File: config.mk
export PLATFORM = ihp-sg13g2
export DESIGN_NAME = mac_dot_product_flat
export DESIGN_NICKNAME = d
export VERILOG_FILES = /design/src/rtl/mac_pkg.sv /design/src/rtl/mac_dot_product_if.sv /design/src/rtl/mac_acc_pipe.sv /design/src/rtl/mac_dot_product.sv /design/src/flat_wrapper.sv
export SDC_FILE = /design/constraint.sdc
export NUM_CORES = 1
export LEC_CHECK = 0
export BUFFER_PORTS_ARGS = -buffer_cell sg13g2_buf_2
export CORE_MARGIN = 25
export CORE_UTILIZATION = 66
export DETAILED_ROUTE_END_ITERATION = 10
export PLACE_DENSITY = 0.85
export SYNTH_ARGS = -nofsm -noshare
export SYNTH_HDL_FRONTEND = slang
export SYNTH_SLANG_ARGS = --single-unit
File: constraint.sdc
create_clock -name clk -period 4.8 [get_ports clk]
set_input_delay 0.48 -clock clk [delete_from_list [all_inputs] [get_ports clk]]
set_output_delay 0.48 -clock clk [all_outputs]
set_load 0.01 [all_outputs]
File: src/rtl/mac_pkg.sv
// mac_pkg: shared constants and types for the streaming dot-product engine.
//   DATA_W_DEF / ACC_W_DEF : default operand and accumulator widths
//   mac_state_t            : sequencing FSM states
//   operand_t / acc_t      : signed operand and accumulator types at default widths
package mac_pkg;

    localparam int DATA_W_DEF = 16;
    localparam int ACC_W_DEF  = 32;

    typedef enum logic [1:0] {
        IDLE  = 2'd0,
        ACCUM = 2'd1,
        DRAIN = 2'd2,
        HOLD  = 2'd3
    } mac_state_t;

    typedef logic signed [DATA_W_DEF-1:0] operand_t;
    typedef logic signed [ACC_W_DEF-1:0]  acc_t;

endpackage

File: src/rtl/mac_dot_product_if.sv
// mac_dot_product_if: operand input stream and result output stream of the
// dot-product engine.
//   in_valid/in_ready   : operand pair handshake
//   in_a, in_b          : signed operands
//   in_bias             : signed bias, meaningful only with the first term
//   out_valid/out_ready : result handshake
//   out_result          : signed dot-product result
//   out_overflow        : sticky signed-overflow flag for the result
// slave is the engine side, master is the source/sink side.
interface mac_dot_product_if #(
    parameter int DATA_W = 16,
    parameter int ACC_W  = 32
);
    logic                     in_valid;
    logic                     in_ready;
    logic signed [DATA_W-1:0] in_a;
    logic signed [DATA_W-1:0] in_b;
    logic signed [ACC_W-1:0]  in_bias;
    logic                     out_valid;
    logic                     out_ready;
    logic signed [ACC_W-1:0]  out_result;
    logic                     out_overflow;

    modport slave (
        input  in_valid, in_a, in_b, in_bias, out_ready,
        output in_ready, out_valid, out_result, out_overflow
    );

    modport master (
        output in_valid, in_a, in_b, in_bias, out_ready,
        input  in_ready, out_valid, out_result, out_overflow
    );
endinterface

File: src/rtl/mac_acc_pipe.sv
// mac_acc_pipe: two-stage signed multiply-accumulate datapath.
//   clk, reset_n : clock, asynchronous active-low reset
//   vld          : operand pair accepted this cycle
//   first        : accepted pair is term 0 (accumulator seeded from bias)
//   clear        : result consumed, zero accumulator and overflow
//   a, b, bias   : signed operands and bias
//   busy         : a product is in flight between the two stages
//   acc          : running signed accumulator
//   overflow     : sticky signed-overflow flag
module mac_acc_pipe
    import mac_pkg::*;
#(
    parameter int DATA_W = DATA_W_DEF,
    parameter int ACC_W  = ACC_W_DEF
) (
    input  logic                     clk,
    input  logic                     reset_n,
    input  logic                     vld,
    input  logic                     first,
    input  logic                     clear,
    input  logic signed [DATA_W-1:0] a,
    input  logic signed [DATA_W-1:0] b,
    input  logic signed [ACC_W-1:0]  bias,
    output logic                     busy,
    output logic signed [ACC_W-1:0]  acc,
    output logic                     overflow
);

    // Two same-signed addends producing a sum of the other sign.
    function automatic logic add_ovf(input logic signed [ACC_W-1:0] x,
                                     input logic signed [ACC_W-1:0] y,
                                     input logic signed [ACC_W-1:0] s);
        return (x[ACC_W-1] == y[ACC_W-1]) && (s[ACC_W-1] != x[ACC_W-1]);
    endfunction

    logic signed [2*DATA_W-1:0] prod_p0;
    logic signed [ACC_W-1:0]    prod_p1;
    logic signed [ACC_W-1:0]    bias_p1;
    logic                       vld_p1;
    logic                       first_p1;
    logic signed [ACC_W-1:0]    addend_p1;
    logic signed [ACC_W-1:0]    sum_p1;

    assign prod_p0 = (2*DATA_W)'(a) * (2*DATA_W)'(b);

    // ---- stage 1: full-width product register ----
    always_ff @(posedge clk or negedge reset_n) begin
        if (!reset_n) begin
            vld_p1   <= 1'b0;
            first_p1 <= 1'b0;
        end else begin
            vld_p1   <= vld;
            first_p1 <= vld & first;
        end
    end

    always_ff @(posedge clk) begin
        if (vld) begin
            prod_p1 <= ACC_W'(prod_p0);
            bias_p1 <= bias;
        end
    end

    // ---- stage 2: accumulate and track overflow ----
    always_comb begin
        addend_p1 = first_p1 ? bias_p1 : acc;
        sum_p1    = addend_p1 + prod_p1;
    end

    always_ff @(posedge clk or negedge reset_n) begin
        if (!reset_n) begin
            acc      <= '0;
            overflow <= 1'b0;
        end else if (clear) begin
            acc      <= '0;
            overflow <= 1'b0;
        end else if (vld_p1) begin
            acc      <= sum_p1;
            overflow <= (overflow & ~first_p1) | add_ovf(addend_p1, prod_p1, sum_p1);
        end
    end

    assign busy = vld_p1;

endmodule

File: src/rtl/mac_dot_product.sv
// mac_dot_product: streaming dot-product engine. Collects N_TERMS operand
// pairs, seeds the accumulator with the bias on term 0, and presents
// sum(a*b)+bias with a sticky overflow flag until it is consumed.
//   clk     : system clock, rising edge
//   reset_n : asynchronous active-low reset
//   bus     : operand input stream and result output stream (slave side)
module mac_dot_product
    import mac_pkg::*;
#(
    parameter int DATA_W  = DATA_W_DEF,
    parameter int ACC_W   = ACC_W_DEF,
    parameter int N_TERMS = 8
) (
    input logic               clk,
    input logic               reset_n,
    mac_dot_product_if.slave  bus
);

    localparam int                CNT_W = (N_TERMS > 1) ? $clog2(N_TERMS) : 1;
    localparam logic [CNT_W-1:0]  LAST  = CNT_W'(N_TERMS - 1);

    mac_state_t              state;
    mac_state_t              next_state;
    logic [CNT_W-1:0]        count;
    logic                    ready;
    logic                    xfer_in;
    logic                    xfer_out;
    logic                    busy;
    logic signed [ACC_W-1:0] acc;
    logic                    ovf;

    assign xfer_in  = bus.in_valid & ready;
    assign xfer_out = (state == HOLD) & bus.out_ready;

    always_comb begin
        next_state = state;
        case (state)
            IDLE:  if (xfer_in) next_state = (N_TERMS == 1) ? DRAIN : ACCUM;
            ACCUM: if (xfer_in && count == LAST) next_state = DRAIN;
            // Leave once the final product has passed through stage 2.
            DRAIN: if (!busy) next_state = HOLD;
            HOLD:  if (xfer_out) next_state = IDLE;
            default: next_state = IDLE;
        endcase
    end

    always_ff @(posedge clk or negedge reset_n) begin
        if (!reset_n) begin
            state <= IDLE;
            count <= '0;
            ready <= 1'b0;
        end else begin
            state <= next_state;
            if (xfer_in) count <= (next_state == DRAIN) ? '0 : count + 1'b1;
            // Registered so it stays low through reset and rises one edge later.
            ready <= (next_state == IDLE) || (next_state == ACCUM);
        end
    end

    mac_acc_pipe #(
        .DATA_W (DATA_W),
        .ACC_W  (ACC_W)
    ) u_pipe (
        .clk      (clk),
        .reset_n  (reset_n),
        .vld      (xfer_in),
        .first    (state == IDLE),
        .clear    (xfer_out),
        .a        (bus.in_a),
        .b        (bus.in_b),
        .bias     (bus.in_bias),
        .busy     (busy),
        .acc      (acc),
        .overflow (ovf)
    );

    assign bus.in_ready     = ready;
    assign bus.out_valid    = (state == HOLD);
    assign bus.out_result   = acc;
    assign bus.out_overflow = ovf;

endmodule

File: src/flat_wrapper.sv
// flat-port wrapper written by rule: the top's interface ports become plain ports
module mac_dot_product_flat import mac_pkg::*;
#(
    parameter int DATA_W  = DATA_W_DEF,
    parameter int ACC_W   = ACC_W_DEF,
    parameter int N_TERMS = 8
)
  (clk, reset_n, bus_in_valid, bus_in_a, bus_in_b, bus_in_bias, bus_out_ready, bus_in_ready, bus_out_valid, bus_out_result, bus_out_overflow);
  mac_dot_product_if #(.DATA_W(DATA_W), .ACC_W(ACC_W)) bus_i ();
  input logic clk;
  input logic reset_n;
  input wire logic [$bits(bus_i.in_valid)-1:0] bus_in_valid;
  input wire logic [$bits(bus_i.in_a)-1:0] bus_in_a;
  input wire logic [$bits(bus_i.in_b)-1:0] bus_in_b;
  input wire logic [$bits(bus_i.in_bias)-1:0] bus_in_bias;
  input wire logic [$bits(bus_i.out_ready)-1:0] bus_out_ready;
  output wire logic [$bits(bus_i.in_ready)-1:0] bus_in_ready;
  output wire logic [$bits(bus_i.out_valid)-1:0] bus_out_valid;
  output wire logic [$bits(bus_i.out_result)-1:0] bus_out_result;
  output wire logic [$bits(bus_i.out_overflow)-1:0] bus_out_overflow;
  assign bus_i.in_valid = bus_in_valid;
  assign bus_i.in_a = bus_in_a;
  assign bus_i.in_b = bus_in_b;
  assign bus_i.in_bias = bus_in_bias;
  assign bus_i.out_ready = bus_out_ready;
  assign bus_in_ready = bus_i.in_ready;
  assign bus_out_valid = bus_i.out_valid;
  assign bus_out_result = bus_i.out_result;
  assign bus_out_overflow = bus_i.out_overflow;
  mac_dot_product #(.DATA_W(DATA_W), .ACC_W(ACC_W), .N_TERMS(N_TERMS)) u_core (.clk(clk), .reset_n(reset_n), .bus(bus_i));
endmodule
==> impl_metrics.env <==
export IMPL_status="completed"
export IMPL_vias_per_cell=6.295
export IMPL_ys_types=37
export IMPL_hpwl_mm=57.65
export IMPL_firstDrtPassIters=5
export IMPL_cts_sinks=105
export IMPL_relSlewSlack_pct=84.52
export IMPL_postRouteAntennaNets=0
export IMPL_grt_pass1_vias=18260
export IMPL_cts_tree="done"
export IMPL_grt_overflow=0
export IMPL_grt_max_degree=9
export IMPL_taps=0
export IMPL_dieArea_um2=77660
export IMPL_grt_total_usage_pct=11.28
export IMPL_power_share_clock_pct=6.8
export IMPL_die_w_um=278.7
export IMPL_cts_buffers=25
export IMPL_layout_area_seq_um2=5146
export IMPL_fin_crit_sh_pct=95.72
export IMPL_cap_violations=0
export IMPL_start_util_pct=66.74
export IMPL_drv_fanout=0
export IMPL_ir_drop_mv=17.22
export IMPL_fin_area_um2=36040
export IMPL_grt_pass1_wl_mm=109.7
export IMPL_syn_avg_cell_area_um2=11.61
export IMPL_slowest_delay_ns=0.24
export IMPL_cts_root_buf="buf_8"
export IMPL_place_congestion=0.5486
export IMPL_fmax_ghz=0.2176
export IMPL_fin_crit_ns=4.595
export IMPL_crit_type="in -> reg"
export IMPL_final_cell_mix="nand2_1 (494), xnor2_1 (443), o21ai_1 (334)"
export IMPL_cp_end_kind="register"
export IMPL_clk_pin_slew_ns=0.03
export IMPL_placed_cell_area_um2=34710
export IMPL_powerDensity_nw_per_um2=310.9
export IMPL_finClkSkew_ns=0.007689
export IMPL_remaining_drc_errors=0
export IMPL_final_nets=3218
export IMPL_start_kind="primary input"
export IMPL_final_util_pct=69.69
export IMPL_p_switching_mw=5.248
export IMPL_area_delta_synth_final_pct=4.421
export IMPL_p_int_mw=5.954
export IMPL_power_share_combinational_pct=75.3
export IMPL_syn_area_um2=34510
export IMPL_wl_per_cell_um=22.10
export IMPL_drt_total_wl_mm=69.71
export IMPL_rows=60
export IMPL_final_max_slew_viol_count=0
export IMPL_finalSetupViolCount=0
export IMPL_coreArea_um2=51710
export IMPL_antenna_cells=0
export IMPL_vias=19860
export IMPL_cp_arrival_ns=4.76
export IMPL_multiInputGateArea_um2=26250
export IMPL_leakage_nw=1179
export IMPL_postCtsHoldBufs=0
export IMPL_synth_seq_cells=105
export IMPL_cp_slowest_cell="xnor2_1"
export IMPL_cts_max_path_buffers=3
export IMPL_finalSetupTns_ns=0
export IMPL_clkLatencyLatePin_ns=0.29
export IMPL_synth_warnings=1
export IMPL_cts_htree_levels=4
export IMPL_syn_inst=2973
export IMPL_final_common_cell="nand2_1"
export IMPL_worstHoldPathType="reg -> reg"
export IMPL_required_ns=4.96
export IMPL_synth_seq_area_share_pct=14.91
export IMPL_final_hold_viol_count=0
export IMPL_switching_share_pct=46.84
export IMPL_io_buffers=102
export IMPL_boundaryPins=103
export IMPL_rsz0062_at_grt="yes"
export IMPL_crit_fanout=8
export IMPL_max_slew_worst_pin_slew_ns=0.3881
export IMPL_drt_initial_drc_count=1441
export IMPL_nFillCells=2608
export IMPL_die_h_um=278.7
export IMPL_antenna_found_initial=0
export IMPL_seqPwrFrac_pct=17.8
export IMPL_drive_gt1_share_pct=6.149
==> synthesized netlist by cell type <==
| cell | n | area share, % |
|---|---|---|
| nand2_1 | 496 | 10 |
| xnor2_1 | 443 | 19 |
| o21ai_1 | 334 | 8.8 |
| nor2_1 | 200 | 4.2 |
| a21oi_1 | 172 | 4.5 |
| buf_1 | 172 | 3.6 |
| xor2_1 | 153 | 6.4 |
| dfrbpq_1 | 105 | 15 |
| and2_1 | 81 | 2.1 |
| inv_1 | 80 | 1.3 |
| a22oi_1 | 74 | 2.3 |
| mux2_1 | 73 | 3.8 |
| or2_1 | 70 | 1.8 |
| nand2b_1 | 66 | 1.7 |
| a21o_1 | 61 | 2.2 |
| buf_2 | 59 | 1.6 |
| nand3_1 | 58 | 1.5 |
| nor3_1 | 45 | 1.2 |
| nor2b_1 | 44 | 1.2 |
| nand4_1 | 39 | 1.2 |
| buf_4 | 32 | 1.3 |
| a221oi_1 | 20 | 0.84 |
| and3_1 | 16 | 0.59 |
| a21oi_2 | 15 | 0.63 |
| buf_8 | 15 | 1.0 |
| or3_1 | 12 | 0.44 |
| nand3b_1 | 11 | 0.40 |
| nor4_1 | 8 | 0.25 |
| and4_1 | 6 | 0.25 |
| or4_1 | 4 | 0.17 |
| buf_16 | 2 | 0.26 |
| nand2_2 | 2 | 0.063 |
| nor2_2 | 1 | 0.032 |
| nor2b_2 | 1 | 0.037 |
| nor3_2 | 1 | 0.047 |
| or2_2 | 1 | 0.032 |
| tiehi | 1 | 0.021 |
==> state kept, by name (all words and copies together), names as in the netlist <==
register and count:
u_core.state 2, u_core.u_pipe.prod_p1 32, u_core.count 3, u_core.u_pipe.overflow 1
u_core.u_pipe.bias_p1 32, u_core.u_pipe.first_p1 1, u_core.bus.in_ready 1, u_core.u_pipe.busy 1
u_core.u_pipe.acc 32
==> critical path, delay by kind of cell <==
family	cells	cell delay, ns
compound gates	13	1.39
xor+xnor	8	1.44
buf+inv	4	0.51
simple gates	7	0.91
==> power groups by stage <==
| stage | Sequential, mW | Clock, mW | Combinational [mW] |
|---|---|---|---|
| 2_1_floorplan | 1.93 | 0 | 6.92 |
| 3_3_place_gp | 1.98 | 0 | 7.70 |
| 3_5_place_dp | 2.00 | 0 | 8.01 |
| 4_1_cts | 2.00 | 0.773 | 8.05 |
| 5_1_grt | 2.03 | 0.809 | 9.38 |
| 6_report | 2.00 | 0.767 | 8.44 |
==> worst paths after layout <==
| path | end | cells past startpoint | start | slack, ns |
|---|---|---|---|---|
| setup / recovery | u_core.u_pipe.prod_p1[31]$_DFFE_PP_ | 32 | bus_in_b[9] | 0.21 |
| hold / removal | u_core.u_pipe.acc[1]$_DFFE_PN0P_ | 2 | u_core.u_pipe.acc[1]$_DFFE_PN0P_ | 0.29 |
| setup reg to reg | u_core.u_pipe.acc[31]$_DFFE_PN0P_ | 28 | u_core.u_pipe.first_p1$_DFF_PN0_ | 0.40 |
| hold reg to reg | u_core.u_pipe.acc[1]$_DFFE_PN0P_ | 2 | u_core.u_pipe.acc[1]$_DFFE_PN0P_ | 0.29 |
| max in group asynchronous | u_core.u_pipe.acc[26]$_DFFE_PN0P_ | 5 | reset_n | 3.49 |
| min in group asynchronous | u_core.u_pipe.acc[10]$_DFFE_PN0P_ | 1 | reset_n | 0.42 |
==> cells by family after synthesis <==
logic type / Yosys count / synth area share, %
xor+xnor: 596 / 25.07
mux: 73 / 3.838
buf+inv: 360 / 9.064
flops: 105 / 14.91
compound gates: 676 / 19.35
other cells: 1 / 0.02103
simple gates: 1162 / 27.76
==> per-layer routing <==
layer | global-route usage (%) | vias to the layer above | wire, µm | share of wire (%)
Metal1 | - | 10140 | - | -
Metal2 | 28.21 | 8865 | 34480 | 49
Metal3 | 17.81 | 839 | 30540 | 44
Metal4 | 0.1500 | 12 | 4585 | 6.6
Metal5 | 0 | - | 107 | 0.15
==> final cells by class <==
cell class	count	area share (%)
clock inverter	7	0.1057
sequential	105	14.28
timing repair buffer	367	8.151
inverter	80	1.208
tie	64	1.289
multi-input combinational	2507	72.85
clock buffer	25	2.120
==> per-stage QoR <==
stage          total power, mW  instances  hold slack [ns]  setup WS (ns)
6_report                 11.20       3155           0.2939         0.2052
4_1_cts                  10.82       3096           0.2944         0.1771
2_1_floorplan            8.850       3036           0.2726         0.6402
5_1_grt                  12.23       3155           0.3152       -0.09616
3_5_place_dp             10.01       3064           0.2838        -0.1125
3_3_place_gp             9.686       3064           0.2802        0.03821
==> repair_timing <==
action                     4_1_cts  5_1_grt
setup buffers                    0       59
setup endpoints to repair        0        7
resized for setup                0       23
Power figures use the tool's default switching activity.
